`src/rtl/pe_pkg.sv`:
```
// Shared types and helpers for the output-stationary MAC processing element.
// Provides the FSM state encoding, operand-mode constants and a width-generic saturating adder.
package pe_pkg;

  typedef enum logic [1:0] {
    ST_IDLE  = 2'd0,
    ST_ACC   = 2'd1,
    ST_FLUSH = 2'd2,
    ST_DONE  = 2'd3
  } pe_state_t;

  localparam logic MODE_UNSIGNED = 1'b0;
  localparam logic MODE_SIGNED   = 1'b1;

  // Widest accumulator sat_add can handle; operands live in the low w bits.
  localparam int SAT_MAX_W = 64;

  typedef struct packed {
    logic                 ovf;
    logic [SAT_MAX_W-1:0] sum;
  } sat_res_t;

  // Adds two w-bit values in w+1 bits, checking the signed or unsigned range
  // according to mode; on overflow clamps when sat=1, otherwise wraps.
  function automatic sat_res_t sat_add(
    input logic [SAT_MAX_W-1:0] a,
    input logic [SAT_MAX_W-1:0] b,
    input int                   w,
    input logic                 mode,
    input logic                 sat
  );
    logic [SAT_MAX_W:0] mask;
    logic [SAT_MAX_W:0] smax;
    logic [SAT_MAX_W:0] xa;
    logic [SAT_MAX_W:0] xb;
    logic [SAT_MAX_W:0] s;
    sat_res_t           r;
    mask = {(SAT_MAX_W+1){1'b1}} >> (SAT_MAX_W + 1 - w);
    smax = mask >> 1;
    xa   = {1'b0, a} & mask;
    xb   = {1'b0, b} & mask;
    if (mode && a[w-1]) xa = xa | ~mask;
    if (mode && b[w-1]) xb = xb | ~mask;
    s     = xa + xb;
    r.ovf = mode ? (s[w] != s[w-1]) : s[w];
    r.sum = s[SAT_MAX_W-1:0] & mask[SAT_MAX_W-1:0];
    if (r.ovf && sat) begin
      if (!mode)     r.sum = mask[SAT_MAX_W-1:0];
      else if (s[w]) r.sum = mask[SAT_MAX_W-1:0] & ~smax[SAT_MAX_W-1:0];
      else           r.sum = smax[SAT_MAX_W-1:0];
    end
    return r;
  endfunction

endpackage

```
`src/rtl/pe_mul_pipe.sv`:
```
// Pipelined DATA_W x DATA_W multiplier carrying valid and signed mode with the product.
// Latency MUL_LAT cycles, one operand pair per cycle, never stalls.
module pe_mul_pipe
  import pe_pkg::*;
#(
  parameter int DATA_W  = 8,
  parameter int MUL_LAT = 2
) (
  input  logic                  clk,
  input  logic                  rst_n,
  input  logic                  in_vld,
  input  logic                  in_mode,
  input  logic [DATA_W-1:0]     in_a,
  input  logic [DATA_W-1:0]     in_b,
  output logic                  out_vld,
  output logic                  out_mode,
  output logic [2*DATA_W-1:0]   out_prod,
  output logic                  busy
);

  logic signed [DATA_W:0]     ext_a;
  logic signed [DATA_W:0]     ext_b;
  logic signed [2*DATA_W-1:0] prod;

  logic [MUL_LAT-1:0]   vld_q;
  logic [MUL_LAT-1:0]   mode_q;
  logic [2*DATA_W-1:0]  prod_q [MUL_LAT];

  // One extra bit lets a single signed multiplier serve both modes; the low
  // 2*DATA_W bits are exact for either interpretation.
  assign ext_a = {in_mode & in_a[DATA_W-1], in_a};
  assign ext_b = {in_mode & in_b[DATA_W-1], in_b};
  assign prod  = ext_a * ext_b;

  always_ff @(posedge clk or negedge rst_n) begin
    if (!rst_n) begin
      vld_q  <= '0;
      mode_q <= '0;
      for (int i = 0; i < MUL_LAT; i++) prod_q[i] <= '0;
    end else begin
      vld_q[0] <= in_vld;
      if (in_vld) begin
        mode_q[0] <= in_mode;
        prod_q[0] <= prod;
      end
      for (int i = 1; i < MUL_LAT; i++) begin
        vld_q[i] <= vld_q[i-1];
        if (vld_q[i-1]) begin
          mode_q[i] <= mode_q[i-1];
          prod_q[i] <= prod_q[i-1];
        end
      end
    end
  end

  assign out_vld  = vld_q[MUL_LAT-1];
  assign out_mode = mode_q[MUL_LAT-1];
  assign out_prod = prod_q[MUL_LAT-1];
  assign busy     = |vld_q;

endmodule

```
`src/rtl/pe_mac.sv`:
```
// Output-stationary MAC PE: forwards operands east/south (1 cycle), accumulates products,
// drains one result MUL_LAT+2 cycles after drain; no backpressure, operands in FLUSH/DONE are not accumulated.
module pe_mac
  import pe_pkg::*;
#(
  parameter int DATA_W  = 8,
  parameter int ACC_W   = 32,
  parameter int MUL_LAT = 2,
  parameter int SAT     = 1
) (
  input  logic              clk,
  input  logic              rst_n,
  input  logic              in0_vld,
  input  logic [DATA_W-1:0] in0_data,
  input  logic              in1_vld,
  input  logic [DATA_W-1:0] in1_data,
  input  logic              pe_en,
  input  logic              signed_mode,
  input  logic              acc_clr,
  input  logic              drain,
  output logic              out0_vld,
  output logic [DATA_W-1:0] out0_data,
  output logic              out1_vld,
  output logic [DATA_W-1:0] out1_data,
  output logic              pe_doing,
  output logic              res_vld,
  output logic [ACC_W-1:0]  res_data,
  output logic              ovf
);

  localparam int              CNT_W    = $clog2(MUL_LAT + 1);
  localparam logic [CNT_W-1:0] CNT_LAST = CNT_W'(MUL_LAT);

  pe_state_t            state;
  pe_state_t            state_nxt;
  logic [CNT_W-1:0]     flush_cnt;
  logic                 flush_last;
  logic                 fire;

  logic                 p_vld;
  logic                 p_mode;
  logic [2*DATA_W-1:0]  p_prod;
  logic                 mul_busy;

  logic [ACC_W-1:0]     acc;
  logic [ACC_W-1:0]     acc_base;
  logic [ACC_W-1:0]     acc_nxt;
  logic [ACC_W-1:0]     prod_ext;
  logic                 ovf_nxt;
  sat_res_t             add_res;

  always_ff @(posedge clk or negedge rst_n) begin
    if (!rst_n) begin
      out0_vld  <= 1'b0;
      out1_vld  <= 1'b0;
      out0_data <= '0;
      out1_data <= '0;
    end else begin
      out0_vld <= in0_vld;
      out1_vld <= in1_vld;
      if (in0_vld) out0_data <= in0_data;
      if (in1_vld) out1_data <= in1_data;
    end
  end

  assign fire = in0_vld & in1_vld & pe_en & (state != ST_FLUSH) & (state != ST_DONE);

  pe_mul_pipe #(
    .DATA_W  (DATA_W),
    .MUL_LAT (MUL_LAT)
  ) u_mul (
    .clk      (clk),
    .rst_n    (rst_n),
    .in_vld   (fire),
    .in_mode  (signed_mode),
    .in_a     (in0_data),
    .in_b     (in1_data),
    .out_vld  (p_vld),
    .out_mode (p_mode),
    .out_prod (p_prod),
    .busy     (mul_busy)
  );

  always_ff @(posedge clk or negedge rst_n) begin
    if (!rst_n) state <= ST_IDLE;
    else        state <= state_nxt;
  end

  always_comb begin
    state_nxt = state;
    case (state)
      ST_IDLE:  if (drain) state_nxt = ST_FLUSH;
                else if (fire) state_nxt = ST_ACC;
      ST_ACC:   if (drain) state_nxt = ST_FLUSH;
      ST_FLUSH: if (flush_last) state_nxt = ST_DONE;
      ST_DONE:  state_nxt = ST_IDLE;
      default:  state_nxt = ST_IDLE;
    endcase
  end

  always_comb begin
    res_vld  = (state == ST_DONE);
    pe_doing = (state != ST_IDLE) | mul_busy;
  end

  // FLUSH spans MUL_LAT+1 cycles so a fire taken with the drain still lands.
  always_ff @(posedge clk or negedge rst_n) begin
    if (!rst_n)                flush_cnt <= '0;
    else if (state != ST_FLUSH) flush_cnt <= '0;
    else                        flush_cnt <= flush_cnt + 1'b1;
  end

  assign flush_last = (state == ST_FLUSH) && (flush_cnt == CNT_LAST);

  assign prod_ext = p_mode ? ACC_W'($signed(p_prod)) : ACC_W'(p_prod);
  assign acc_base = acc_clr ? '0 : acc;
  assign add_res  = sat_add(SAT_MAX_W'(acc_base), SAT_MAX_W'(prod_ext), ACC_W, p_mode, SAT != 0);

  generate
    if (ACC_W < SAT_MAX_W) begin : g_sum_hi
      logic unused_sum_hi;
      assign unused_sum_hi = ^add_res.sum[SAT_MAX_W-1:ACC_W];
    end
  endgenerate

  // Clear applies before a same-cycle product; DONE empties the PE for the next tile.
  always_comb begin
    acc_nxt = acc_base;
    ovf_nxt = acc_clr ? 1'b0 : ovf;
    if (p_vld) begin
      acc_nxt = add_res.sum[ACC_W-1:0];
      ovf_nxt = ovf_nxt | add_res.ovf;
    end
    if (state == ST_DONE) begin
      acc_nxt = '0;
      ovf_nxt = 1'b0;
    end
  end

  always_ff @(posedge clk or negedge rst_n) begin
    if (!rst_n) begin
      acc      <= '0;
      ovf      <= 1'b0;
      res_data <= '0;
    end else begin
      acc <= acc_nxt;
      ovf <= ovf_nxt;
      if (flush_last) res_data <= acc_nxt;
    end
  end

endmodule
```
`config.mk`:
```
export PLATFORM = ihp-sg13g2
export DESIGN_NAME = pe_mac
export DESIGN_NICKNAME = d
export VERILOG_FILES = /design/src/rtl/pe_pkg.sv /design/src/rtl/pe_mul_pipe.sv /design/src/rtl/pe_mac.sv
export SDC_FILE = /design/constraint.sdc
export NUM_CORES = 1
export LEC_CHECK = 0
export ABC_AREA = 1
export BUFFER_PORTS_ARGS = -buffer_cell sg13g2_buf_2
export CORE_UTILIZATION = 41
export CTS_BUF_LIST = sg13g2_buf_8 sg13g2_buf_16
export CTS_CLUSTER_DIAMETER = 60
export DETAILED_ROUTE_END_ITERATION = 12
export GPL_ROUTABILITY_DRIVEN = 0
export GPL_TIMING_DRIVEN = 0
export PLACE_DENSITY = 0.59
export SYNTH_ARGS = -nofsm -noshare
export SYNTH_HDL_FRONTEND = slang
export SYNTH_SLANG_ARGS = --single-unit
```
`constraint.sdc`:
```
create_clock -name clk -period 2.7 [get_ports clk]
set_input_delay 0 -clock clk [delete_from_list [all_inputs] [get_ports clk]]
set_output_delay 0 -clock clk [all_outputs]
set_load 0.01 [all_outputs]
```
# Word-level counts from Yosys, hierarchy flattened
# Cells that the tools add are included.
[word_totals]
out_inout_bits = 53
register_bits = 123
wordCells = 61
[op_classes]
n_bitwise = 8
multipliers = 1
reduce_logical = 7
n_eq_ne = 10
n_addsub = 2
muxes = 19
[op_table]
columns = ["cell", "n"]
rows = [
  ["32-bit 2-to-1 mux", 7],
  ["33-bit 2-to-1 mux", 2],
  ["33-bit adder", 1],
  ["9-bit by 9-bit multiplier with 16-bit output", 1],
  ["2-bit 2-to-1 mux", 5],
  ["2-bit != test (second input constant)", 4],
  ["2-bit one-hot mux with 4 select lines", 1],
  ["1-bit AND", 6],
  ["2-bit == test (second input constant)", 3],
  ["1-bit 2-to-1 mux", 4],
  ["1-bit logical AND", 3],
  ["3-bit by 2-bit != test with 1-bit output (second input constant)", 1],
  ["3-bit AND reduction", 1],
  ["2-bit by 1-bit adder with 2-bit output (second input constant)", 1],
  ["2-bit by 1-bit == test with 1-bit output (second input constant)", 1],
  ["2-bit zero test", 1],
  ["1-bit bitwise OR", 2],
  ["2-bit nonzero test", 1],
  ["2-bit OR reduction", 1],
  ["1-bit != test", 1],
]

# Depth between registers and ports, before layout
# Gate-level depths: netlist (run 1).
[depth]
word_depth = 9
depth_mapped = 38

# Hierarchy
# From an unflattened synthesis (run 1), not the netlist that was laid out.
[unflattened]
cells_unflattened = 1380
hier_area_um2 = 17809.9
[by_module_without_submodules]
columns = ["mod", "cells_per_inst", "area_each_um2", "instances", "seq_area_each_um2"]
rows = [
  ["pe_mac", 674, 9531.0, 1, 4262.0],
  ["pe_mul_pipe", 706, 8278.9, 1, 1763.6],
]

# Worst setup path before layout (run 1)
# OpenSTA, ideal clock, no wires.
[synth_path]
path_type = "reg2reg"
startpoint = "register acc[0]"
endpoint = "register res_data[26]"
t_arrival_ns = 2.358
path_buffers = 2
period_less_slack_ns = 2.475
path_stages_with_launch = 37
setup_ns = 0.117
path_slack_ns = 0.225
t_required_ns = 2.583
cell_sequence = "dfrbpq_1 -> nand2_2 -> nor2_2 -> a21oi_2 -> nand2_2 -> nand3_1 -> nand2_2 -> nand2_2 -> nand2_1 -> nand3_1 -> nand2_2 -> nand3_1 -> nand2_2 -> nand2_1 -> nand2_1 -> nand2_2 -> nand2_2 -> nand3_1 -> nand2_1 -> nand3_1 -> nand2_2 -> nand3_1 -> nand2_2 -> nand2_1 -> nand2_2 -> nand2_1 -> nand2_2 -> nand2_1 -> nand2_2 -> nand2_2 -> nand2_2 -> inv_4 -> buf_8 -> buf_16 -> o21ai_1 -> nand3_1 -> nand2_1"
[synth_via]
elab_chain_cells = 8
word_cells_on_any_way = 10
classes_between = "add/sub: 1; eq/ne: 1; mux: 8"
[synth_rtl]
columns = ["element", "line_no", "source"]
rows = [
  ["from (decl)", "pe_mac.sv:45", "logic [ACC_W-1:0] acc;"],
  ["from (signal assigned)", "pe_mac.sv:146", "acc <= acc_nxt;"],
  ["32-bit 2-to-1 mux (*)", "pe_mac.sv:116", "assign acc_base = acc_clr ? '0 : acc;"],
  ["33-bit 2-to-1 mux (*)", "pe_pkg.sv:42", "if (mode && a[w-1]) xa = xa | ~mask;"],
  ["33-bit adder (*)", "pe_pkg.sv:44", "s = xa + xb;"],
  ["32-bit 2-to-1 mux or 1-bit != test (tied branches)", "pe_pkg.sv:49, pe_pkg.sv:45", ""],
  ["32-bit 2-to-1 mux or 1-bit 2-to-1 mux (tied branches)", "pe_pkg.sv:48, pe_pkg.sv:45", ""],
  ["32-bit 2-to-1 mux (*)", "pe_pkg.sv:47", "if (r.ovf && sat) begin"],
  ["32-bit 2-to-1 mux (*)", "pe_mac.sv:130", "if (p_vld) begin"],
  ["32-bit 2-to-1 mux (*)", "pe_mac.sv:134", "if (state == ST_DONE) begin"],
  ["to (signal assigned)", "pe_mac.sv:148", "if (flush_last) res_data <= acc_nxt;"],
  ["to (decl)", "pe_mac.sv:27", "output logic [ACC_W-1:0] res_data,"],
]
# Mark *: on every way between the ends. The rest lies on a longest branch, timed or not.
# A chain may end at the register's enable or synchronous reset.

# Worst setup path in the final report (run 1)
[layout_path]
startpoint = "register acc[0]"
endpoint = "register acc[0]"
[layout_via]
elab_chain_cells = 8
word_cells_on_any_way = 10
classes_between = "add/sub: 1; eq/ne: 1; mux: 8"
[layout_rtl]
columns = ["element", "line_no", "source"]
rows = [
  ["32-bit 2-to-1 mux (*)", "pe_mac.sv:116", ""],
  ["33-bit 2-to-1 mux", "pe_pkg.sv:42", ""],
  ["33-bit adder", "pe_pkg.sv:44", ""],
  ["32-bit 2-to-1 mux or 1-bit != test (tied branches)", "pe_pkg.sv:49, pe_pkg.sv:45", ""],
  ["32-bit 2-to-1 mux or 1-bit 2-to-1 mux (tied branches)", "pe_pkg.sv:48, pe_pkg.sv:45", ""],
  ["32-bit 2-to-1 mux", "pe_pkg.sv:47", ""],
  ["32-bit 2-to-1 mux (*)", "pe_mac.sv:130", ""],
  ["32-bit 2-to-1 mux (*)", "pe_mac.sv:134", ""],
  ["named net acc_nxt[0]", "pe_mac.sv:47", "logic [ACC_W-1:0] acc_nxt;"],
]
# The timed path passes the listed nets; every way through them passes the cells marked *.

==> results of run 1 <==
[state kept, by name (all words and copies together) (netlist names)]
name	cells
acc	32
res_data	32
u_mul.out_prod	16
u_mul.prod_q	16
out0_data	8
out1_data	8
flush_cnt	2
state	2
u_mul.mode_q	2
u_mul.vld_q	2
out0_vld	1
out1_vld	1
ovf	1
[through the flow]
stage,setup TNS (ns),util,std cells,area [µm²],hold WS [ns]
after global placement,-7.61,0.433,1384,17600,0.118
after CTS,-4.19,0.536,1733,21800,0.00266
final,-25.73,0.547,1756,22300,0.0141
after detailed placement,-36.83,0.446,1454,18100,0.118
after global routing,-38.54,0.547,1756,22300,0.00757
after floorplan,0,-,1317,17000,0.0322
[cell type report]
class                      count  area [µm²]
buffer                        50         523
inverter                     119         700
sequential                   123        6030
fill                        2321       18400
clock buffer                  49        1500
timing repair buffer         386        3570
multi-input combinational   1024        9920
clock inverter                 5        27.2
[routing by layer]
metal	vias up	routed length [µm]	GRT usage
Metal4	8	3120	0.0171
Metal3	364	15400	0.128
Metal5	-	23	0
Metal2	4465	22600	0.251
Metal1	5157	-	-
[layout by cell type (no fill, tap or decap), drive strengths merged]
cell type	count
buf	474
nand2	326
inv	124
dfrbpq	123
nor2	122
a21oi	95
xnor2	90
o21ai	79
xor2	74
nand3	71
and2	50
nor2b	26
nand2b	24
a21o	16
nor3	14
mux2	11
dlygate4sd3	11
a22oi	9
nand4	7
nand3b	4
or2	4
nor4	2
[timing repair]
action	CTS	global route
hold buffers	11	0
pin swaps	34	69
hold endpoints to repair	16	0
setup endpoints to repair	65	69
setup buffers	243	52
gates resized for setup	58	47
[synthesized netlist by cell type (all sizes together)]
| cell type | number | area share |
|---|---|---|
| nand3 | 71 | 0.038 |
| xnor2 | 90 | 0.077 |
| nor2b | 26 | 0.014 |
| nor2 | 122 | 0.052 |
| buf | 51 | 0.030 |
| a22oi | 9 | 0.0057 |
| dfrbpq | 123 | 0.35 |
| inv | 119 | 0.041 |
| a21oi | 95 | 0.052 |
| mux2 | 11 | 0.012 |
| xor2 | 74 | 0.063 |
| nand2 | 326 | 0.15 |
| or2 | 4 | 0.0021 |
| nor3 | 14 | 0.0075 |
| nand4 | 7 | 0.0045 |
| nor4 | 2 | 0.0013 |
| nand3b | 4 | 0.0030 |
| o21ai | 79 | 0.042 |
| a21o | 16 | 0.012 |
| nand2b | 24 | 0.013 |
| and2 | 50 | 0.027 |
[power by group through the flow]
stage          logic (µW)  registers (µW)  clock network (µW)
2_1_floorplan        1900            3400                   0
6_report             3130            3370                2470
3_3_place_gp         2510            3390                   0
3_5_place_dp         2610            3390                   0
5_1_grt              3460            3410                2600
4_1_cts              2920            3370                2490
[worst max-delay path, delay by kind of cell (launching register included)]
kind	cells	cell delay, ns
buffers and inverters	8	0.64
AOI/OAI and AO/OA	2	0.22
and+or+nand+nor	30	2.05
DFF	1	0.18
[cell families (layout without fill, tap and decap cells)]
logic type	Yosys count	count (layout)	synth area share
compound gates	199	199	0.112
xor+xnor	164	164	0.140
buf+inv	170	609	0.0705
flops	123	123	0.354
mux	11	11	0.0117
simple gates	650	650	0.311
[worst paths after layout]
| check | slack [ns] | start | cells after the start | endpoint |
|---|---|---|---|---|
| setup / recovery | -0.51 | acc[0] | 40 | acc[0] |
| setup reg to reg | -0.51 | acc[0] | 40 | acc[0] |
| hold reg to reg | 0.20 | u_mul.vld_q[0] | 0 | u_mul.vld_q[1] |
| max in group asynchronous | 2.01 | rst_n | 5 | out1_data[6] |
| min in group clk | 0.02 | pe_en | 5 | u_mul.prod_q[19] |
| hold / removal | 0.01 | rst_n | 2 | ovf |
==> flow_summary.json, run 1 <==
{
  "status": "finished, violations left",
  "violations": "max-fanout violations, negative setup slack",
  "path_class": "flip-flop to flip-flop",
  "grt_pass1_wl_um": 63800,
  "critPathMaxFanout": 6,
  "p_sw_frac": 0.287,
  "vdd_drop_max_uv": 9320,
  "synth-seq-cells": 123,
  "min_period_over_period": 1.19,
  "clockBufferDepth": 3,
  "syn-cell-area_mm2": 0.0170,
  "p_int_uw": 6390,
  "path_common_cell": "nand2_2",
  "start_util": 0.418,
  "htreeDepth": 5,
  "dieHeight_um": 239,
  "synth_cell_types": 33,
  "setup_violations": 65,
  "switchingPower_uw": 2570,
  "vias": 9994,
  "clockPowerShare": 0.276,
  "drt_first_pass_iters": 4,
  "worstPathArrival_ns": 3.47,
  "crit_path_top_delay_cell": "dfrbpq_1",
  "grt_overflow": 0,
  "cts-root-buf": "buf_8",
  "grt_max_degree": 17,
  "grt_setup_unrepaired": "true",
  "max_slew_margin": 0.899,
  "synthesis.nets": 1341,
  "cts_buffers": 49,
  "cts_tree": "built",
  "io_buffers": 67,
  "drv_fanout": 1,
  "drt-wirelength-per-cell_um": 23.4,
  "grt_usage": 0.0952,
  "coreArea_mm2": 0.0407,
  "max_freq_ghz": 0.311,
  "dp_slack_ns": -0.821,
  "antenna_cells": 0,
  "grt_pass1_vias": 9739,
  "cts_sinks": 123,
  "pwr-share-comb": 0.349,
  "fin_worst_skew_ns": 0.0202,
  "rows": 53,
  "clk_latency_ns": 0.38,
  "tightest_slew_ns": 0.254,
  "p_leak_uw": 1.30,
  "syn_inst": 1317,
  "p_per_area_mw_per_mm2": 403,
  "hpwlAfterDp_um": 28500,
  "yosysSeqAreaShare": 0.354,
  "avgSynthCellArea_um2": 12.9,
  "crit_path_start_kind": "flip-flop",
  "yosys_warnings": 1,
  "taps": 0,
  "antenna_found_initial": 0,
  "viasPerCell": 5.69,
  "maxCapViolCount": 0,
  "postLayoutSetupSlackWorst_ns": -0.514,
  "final_net_count": 1777,
  "die_area_mm2": 0.0570,
  "max_stage_delay_ns": 0.18,
  "hold_viol_final": 0,
  "syn_to_final_growth_pct": 30.9,
  "path_clk_slew_ns": 0.02,
  "drc_errors": 0,
  "end_kind": "flip-flop",
  "ant_nets": 0,
  "io_pins": 77,
  "seqPwrFrac": 0.376,
  "total_power_uw": 8970,
  "finalMaxSlewViolations": 0,
  "min_period_ns": 3.21,
  "drt_iter0_markers": 547,
  "postRouteWirelength_um": 41100,
  "hold_path.class": "primary input to async pin",
  "required_ns": 2.96,
  "drive_gt1_frac": 0.146,
  "die_x_um": 239
}
Note: power is estimated with default switching activity, not from simulation.
==> run 2, diff against run 1 <==
--- a/config.mk
+++ b/config.mk
@@ -6,5 +6,4 @@
 export NUM_CORES = 1
 export LEC_CHECK = 0
-export ABC_AREA = 1
 export BUFFER_PORTS_ARGS = -buffer_cell sg13g2_buf_2
 export CORE_UTILIZATION = 41
@@ -14,4 +13,5 @@
 export GPL_ROUTABILITY_DRIVEN = 0
 export GPL_TIMING_DRIVEN = 0
+export HOLD_SLACK_MARGIN = 0.15
 export PLACE_DENSITY = 0.59
 export SYNTH_ARGS = -nofsm -noshare
==> constraint.sdc (replaced) <==
create_clock -name clk -period 2.7 [get_ports clk]
set_input_delay 0.27 -clock clk [delete_from_list [all_inputs] [get_ports clk]]
set_output_delay 0.27 -clock clk [all_outputs]
set_load 0.01 [all_outputs]
==> run 2 against run 1 <==
The run still ends with max-fanout violations, negative setup slack unresolved; highest routed layer unchanged; sequential power rose by 2%; die area rose by 14%; design area rose by 8.7%; sequential share of layout area fell by 2.1 points.
==> flow_summary.json, run 2 <==
{
  "status": "finished, violations left",
  "violations": "max-fanout violations, negative setup slack",
  "dieHeight_um": 255,
  "max_freq_ghz": 0.366,
  "cp.depth": 21,
  "seqPwrFrac": 0.375,
  "min-delay-start": "u_mul.vld_q[0]",
  "hpwlAfterDp_um": 40400,
  "min_period_over_period": 1.01,
  "drive_gt1_frac": 0.157,
  "antenna_cells": 0,
  "syn-cell-area_mm2": 0.0198,
  "dp.cells": 1653,
  "grt_overflow": 0,
  "syn_inst": 1488,
  "drc_errors": 0,
  "drt_iter0_markers": 882,
  "io_pins": 77,
  "min_period_ns": 2.73,
  "timing.rr.end": "res_data[29]",
  "avgSynthCellArea_um2": 13.3,
  "reg2reg_slack_ns": -0.03,
  "synth_cell_types": 36,
  "finalMaxSlewViolations": 0,
  "taps": 0,
  "clockBufferDepth": 3,
  "fin_worst_skew_ns": 0.0112,
  "critPathMaxFanout": 8,
  "cts-root-buf": "buf_8",
  "drt-wirelength-per-cell_um": 28.8,
  "viasPerCell": 6.51,
  "end_kind": "flip-flop",
  "cts_sinks": 123,
  "ant_nets": 0,
  "synth_ff_type": "dfrbpq_1",
  "ys_top_cells_by_area": "dfrbpq_1 30%, xnor2_1 8.3%, o21ai_1 7.7%",
  "grt_usage": 0.102,
  "coreArea_mm2": 0.0473,
  "hold_path.class": "flip-flop to flip-flop",
  "path_class": "flip-flop to flip-flop",
  "syn_to_final_growth_pct": 22.0,
  "hold_viol_final": 0,
  "setup_violations": 2,
  "crit_path_top_delay_cell": "or4_1",
  "grt_setup_unrepaired": "true",
  "io_buffers": 62,
  "num-fill-cells": 2815,
  "path_common_cell": "o21ai_1",
  "switchingPower_uw": 2670,
  "postRouteWirelength_um": 52000,
  "drt_first_pass_iters": 4,
  "p_sw_frac": 0.292,
  "cts_buffers": 49,
  "reg2reg_from": "u_mul.out_prod[7]",
  "clk_latency_ns": 0.37,
  "maxCapViolCount": 0,
  "max_slew_margin": 0.852,
  "die_x_um": 255,
  "p_per_area_mw_per_mm2": 377,
  "yosys.area.top_type_share": 0.304,
  "synthesis.nets": 1512,
  "antenna_found_initial": 0,
  "required_ns": 2.95,
  "yosysTopAreaCell": "dfrbpq_1",
  "path_buf_inv": 7,
  "final_net_count": 1827,
  "fin_tns_setup_ns": -0.0511,
  "die_area_mm2": 0.0650,
  "holdPathEnd": "u_mul.vld_q[1]",
  "path_cells": "buf_2 -> buf_4 -> or2_1 -> buf_1 -> a22oi_1 -> or4_1 -> nor3_1 -> a221oi_1 -> buf_2 -> o21ai_1 -> o21ai_1 -> mux2_2 -> xnor2_1 -> xnor2_1 -> mux2_2 -> inv_4 -> buf_16 -> buf_16 -> o21ai_1 -> a221oi_1 -> mux2_1",
  "p_int_uw": 6470,
  "clockPowerShare": 0.273,
  "crit_path_start_kind": "flip-flop",
  "grt_max_degree": 17,
  "p_leak_uw": 1.58,
  "yosys_warnings": 1,
  "cts_tree": "built",
  "max_stage_delay_ns": 0.25,
  "drv_fanout": 1,
  "synth_common_cells": "196 x nand2_1, 169 x o21ai_1, 123 x dfrbpq_1, 113 x xnor2_1, 101 x buf_1",
  "path_clk_slew_ns": 0.02,
  "reg2reg_depth": 21,
  "synth.most_common_cell": "nand2_1",
  "vias": 11760,
  "grt_pass1_vias": 10922,
  "synth-seq-cells": 123,
  "vdd_drop_max_uv": 17600,
  "worstPathArrival_ns": 2.99,
  "rows": 57,
  "htreeDepth": 5,
  "pwr-share-comb": 0.352,
  "start_util": 0.420,
  "grt_pass1_wl_um": 76800,
  "yosysSeqAreaShare": 0.304,
  "largest_registers": "acc x32, res_data x32",
  "tightest_slew_ns": 0.371,
  "holdPathStages": 0,
  "stdcell_count": 1806,
  "dp_slack_ns": -1.11,
  "layout_common_cells": "241 x buf_1, 176 x nand2_1, 169 x o21ai_1, 120 x dfrbpq_1, 115 x buf_2",
  "cp_top_family": "compound AO/OA/AOI/OAI gates",
  "mostFrequentLayoutCell": "buf_1",
  "postLayoutSetupSlackWorst_ns": -0.0344
}
[run 2: changes by cell type in the layout (fill, tap and decap cells not counted), moves of 27 or more]
cell,delta
buf_1,-72
mux2_1,+54
o21ai_1,+90
xor2_1,-30
nand2_2,-50
buf_2,+31
inv_1,-73
nand2_1,-79
nand3_1,-27
a221oi_1,+30
[run 2: layout make-up]
type / count / area [µm²] / share of cell area
multi-input cells: 1187 / 12700 / 0.524
flip-flops and latches: 123 / 6030 / 0.249
repair buffers: 267 / 2440 / 0.101
clock buffers: 49 / 1500 / 0.0621
plain buffers: 133 / 1280 / 0.0528
inverters: 42 / 236 / 0.00975
clock inverters: 5 / 27.2 / 0.00112
[run 2: metrics by stage]
step	hold WS (ns)	total power, µW	util	instance area [µm²]
2_1_floorplan	0.191	5470	-	19800
3_3_place_gp	0.193	6170	0.432	20400
3_5_place_dp	0.196	6320	0.447	21100
4_1_cts	0.186	8920	0.489	23100
5_1_grt	0.201	9610	0.512	24200
6_report	0.193	9130	0.512	24200
[run 2: repair_timing]
action | in CTS | in global routing
endpoints found under the hold margin | 4 | 0
hold buffers | 3 | 0
endpoints found under the setup margin | 69 | 67
setup buffers | 26 | 73
pin swaps | 18 | 70
gates resized for setup | 55 | 105
[run 2: layer usage]
layer / GRT usage / wire (µm) / vias up
Metal4: 0.00573 / 3820 / 11
Metal5: 0 / 76 / -
Metal1: - / - / 5811
Metal2: 0.260 / 26500 / 5459
Metal3: 0.154 / 21600 / 479
[run 2: logic make-up (layout without fill, tap and decap cells)]
kind of cell              count (synthesis)  in the layout  synth area share
and+or+nand+nor                         598            598             0.261
AOI/OAI and AO/OA                       363            363             0.185
buffers and inverters                   178            496            0.0716
xor gates and xnor gates                157            157             0.115
DFF                                     123            123             0.304
muxes                                    69             69            0.0641
[run 2: worst max path at each step]
stage	startpoint	end	slack, ns
detailed placement	acc_clr	res_data[2]	-1.11
global placement	acc_clr	res_data[7]	-0.72
global route	u_mul.out_prod[7]	res_data[29]	-0.19
floorplan	in1_data[1]	u_mul.prod_q[31]	0.1
finish	u_mul.out_prod[7]	res_data[29]	-0.03
CTS	in0_data[6]	u_mul.prod_q[31]	0.0006
[run 2: power by group through the flow]
stage                     clock, µW  sequential [µW]  combinational [µW]
after floorplan                   0             3430                2040
after global placement            0             3430                2740
after detailed placement          0             3440                2880
after CTS                      2510             3420                2990
after global routing           2620             3470                3520
final                          2490             3430                3210
==> run 3, diff against run 2 <==
SYNTH_HIERARCHICAL = 1   (was unset)
==> run 3 against run 2 <==
The run ends with max-fanout violations unresolved; area after synthesis is 4.5% higher; register-to-register slack better by 0.13 ns; clock-buffer cell count stayed put; combinational power is 20% higher; sequential share of layout area is 2.4 points lower; non-clock buffer count is 113 higher; largest power group is now combinational cells.
==> flow_summary.json, run 3 <==
{
  "max_stage_delay_ns": 0.20,
  "synth_common_cells": "177 x nand2_1, 154 x o21ai_1, 144 x nor2_1, 136 x xnor2_1, 123 x dfrbpq_1",
  "vias": 13140,
  "critPathMaxFanout": 8,
  "cp_top_family": "compound AO/OA/AOI/OAI gates",
  "grt_usage": 0.105,
  "hold_ws_ns": 0.187,
  "max_slew_margin": 0.819,
  "pwr-share-comb": 0.395,
  "clockBufferDepth": 3,
  "tightest_slew_ns": 0.453,
  "wl_metal4_um": 5260,
  "drc_errors": 0,
  "io_buffers": 75,
  "cts-root-buf": "buf_8",
  "switchingPower_uw": 3040,
  "synth.most_common_cell": "nand2_1",
  "avgSynthCellArea_um2": 13.1,
  "yosysTopAreaCell": "dfrbpq_1",
  "synth-seq-cells": 123,
  "yosysSeqAreaShare": 0.291,
  "postLayoutSetupSlackWorst_ns": 0.0560,
  "yosys.area.top_type_share": 0.291,
  "syn_inst": 1582,
  "hold_viol_final": 0,
  "crit_path_start_kind": "primary input",
  "min_period_ns": 2.64,
  "antenna_cells": 0,
  "htreeDepth": 5,
  "taps": 0,
  "rows": 59,
  "end_kind": "flip-flop",
  "grt_pass1_wl_um": 83700,
  "wl_metal2_um": 28200,
  "die_area_mm2": 0.0675,
  "ant_nets": 0,
  "violations": "max-fanout violations",
  "drv_fanout": 1,
  "status": "finished, violations left",
  "ys_top_cells_by_area": "dfrbpq_1 29%, xnor2_1 9.5%, o21ai_1 6.7%",
  "viasPerCell": 6.53,
  "cts_buffers": 49,
  "hpwlAfterDp_um": 42200,
  "drt_iter0_markers": 977,
  "path_buf_inv": 6,
  "mostFrequentLayoutCell": "buf_1",
  "syn_to_final_growth_pct": 29.2,
  "clk_latency_ns": 0.38,
  "cts_tree": "built",
  "grt_pass1_vias": 12050,
  "vdd_drop_max_uv": 6820,
  "hold_path.class": "primary input to flip-flop",
  "fin_worst_skew_ns": 0.0195,
  "layout_common_cells": "306 x buf_1, 156 x nand2_1, 154 x o21ai_1, 137 x nor2_1, 136 x xnor2_1",
  "die_x_um": 260,
  "grt_max_degree": 17,
  "required_ns": 2.95,
  "worstPathArrival_ns": 2.90,
  "p_int_uw": 6700,
  "p_leak_uw": 1.63,
  "yosys_warnings": 4,
  "dieHeight_um": 260,
  "path_class": "primary input to flip-flop",
  "crit_path_top_delay_cell": "o21ai_1",
  "drive_gt1_frac": 0.154,
  "synthesis.nets": 1606,
  "p_sw_frac": 0.312,
  "cts_sinks": 123,
  "drt-wirelength-per-cell_um": 28.1,
  "max_freq_ghz": 0.378,
  "grt_overflow": 0,
  "path_cells": "buf_16 -> buf_16 -> buf_8 -> nand2_2 -> o21ai_1 -> xnor2_1 -> buf_1 -> nor3_2 -> nor3_2 -> o21ai_1 -> a22oi_1 -> o21ai_1 -> buf_2 -> a221oi_1 -> or3_1 -> a221oi_1 -> inv_1 -> a221oi_1 -> or3_2 -> and4_1 -> nor3_2",
  "maxCapViolCount": 0,
  "drt_first_pass_iters": 5,
  "setup_violations": 0,
  "dp.cells": 1763,
  "stdcell_count": 2012,
  "synth_cell_types": 38,
  "synth_ff_type": "dfrbpq_1",
  "antenna_found_initial": 0,
  "io_pins": 77,
  "seqPwrFrac": 0.345,
  "syn-cell-area_mm2": 0.0207,
  "path_clk_slew_ns": 0.03,
  "postRouteWirelength_um": 56600,
  "final_net_count": 2033,
  "coreArea_mm2": 0.0500,
  "finalMaxSlewViolations": 0,
  "total_power_uw": 9740,
  "fin_tns_setup_ns": 0,
  "clockPowerShare": 0.260,
  "p_per_area_mw_per_mm2": 364,
  "wl_metal3_um": 23100,
  "start_util": 0.415,
  "dp_slack_ns": -0.901,
  "min_period_over_period": 0.979,
  "largest_registers": "acc x32, res_data x32"
}
-- run 3: logic make-up after synthesis --
logic type             synth area share
AND/OR/NAND/NOR                   0.275
AO/OA/AOI/OAI                     0.183
buffers and inverters            0.0768
XOR/XNOR                          0.121
flip-flops                        0.291
multiplexers                     0.0534
-- run 3: final timing paths --
check                                    from          endpoint  slack [ns]  depth (start not counted)
max                               in1_data[5]  u_mul/prod_q[30]        0.06                         21
min                                     pe_en    u_mul/vld_q[0]        0.19                          2
max reg2reg                u_mul/out_prod[11]           acc[21]        0.10                         20
min reg2reg                    u_mul/vld_q[0]    u_mul/vld_q[1]        0.20                          0
max in group asynchronous               rst_n      out1_data[2]        1.41                          5
min in group asynchronous               rst_n       res_data[1]        0.52                          3
-- run 3: repair_timing --
item,in CTS,in global routing
gates resized for setup,95,138
endpoints found under the setup margin,55,53
setup buffers,104,97
pin swaps,48,101
hold buffers,19,0
hold endpoints to repair,20,0
-- run 3: per-stage QoR --
step	instance area (µm²)	util
floorplan	20700	-
global placement	21400	0.428
detailed placement	22200	0.444
CTS	25200	0.504
global route	26800	0.536
finish	26800	0.536
-- run 3: power groups by stage --
| stage | Sequential (µW) | Combinational, µW | Clock, µW |
|---|---|---|---|
| after CTS | 3370 | 3560 | 2560 |
| final | 3360 | 3840 | 2540 |
| after global routing | 3400 | 4200 | 2640 |
| after floorplan | 3370 | 2340 | 0 |
| after detailed placement | 3390 | 3260 | 0 |
| after global placement | 3380 | 3100 | 0 |
-- run 3: metal layers --
metal,track usage,up-vias,share of wire
Metal1,-,6370,-
Metal2,0.272,6051,0.50
Metal3,0.155,712,0.41
Metal4,0.00604,7,0.093
Metal5,0,-,0.00072
-- run 3: cell type report --
| cell class | count | area, µm² |
|---|---|---|
| fill | 2907 | 23200 |
| multi-input combinational | 1265 | 13400 |
| sequential | 123 | 6030 |
| timing repair buffer | 390 | 4130 |
| clock buffer | 49 | 1500 |
| buffer | 123 | 1420 |
| inverter | 57 | 310 |
| clock inverter | 5 | 27.2 |
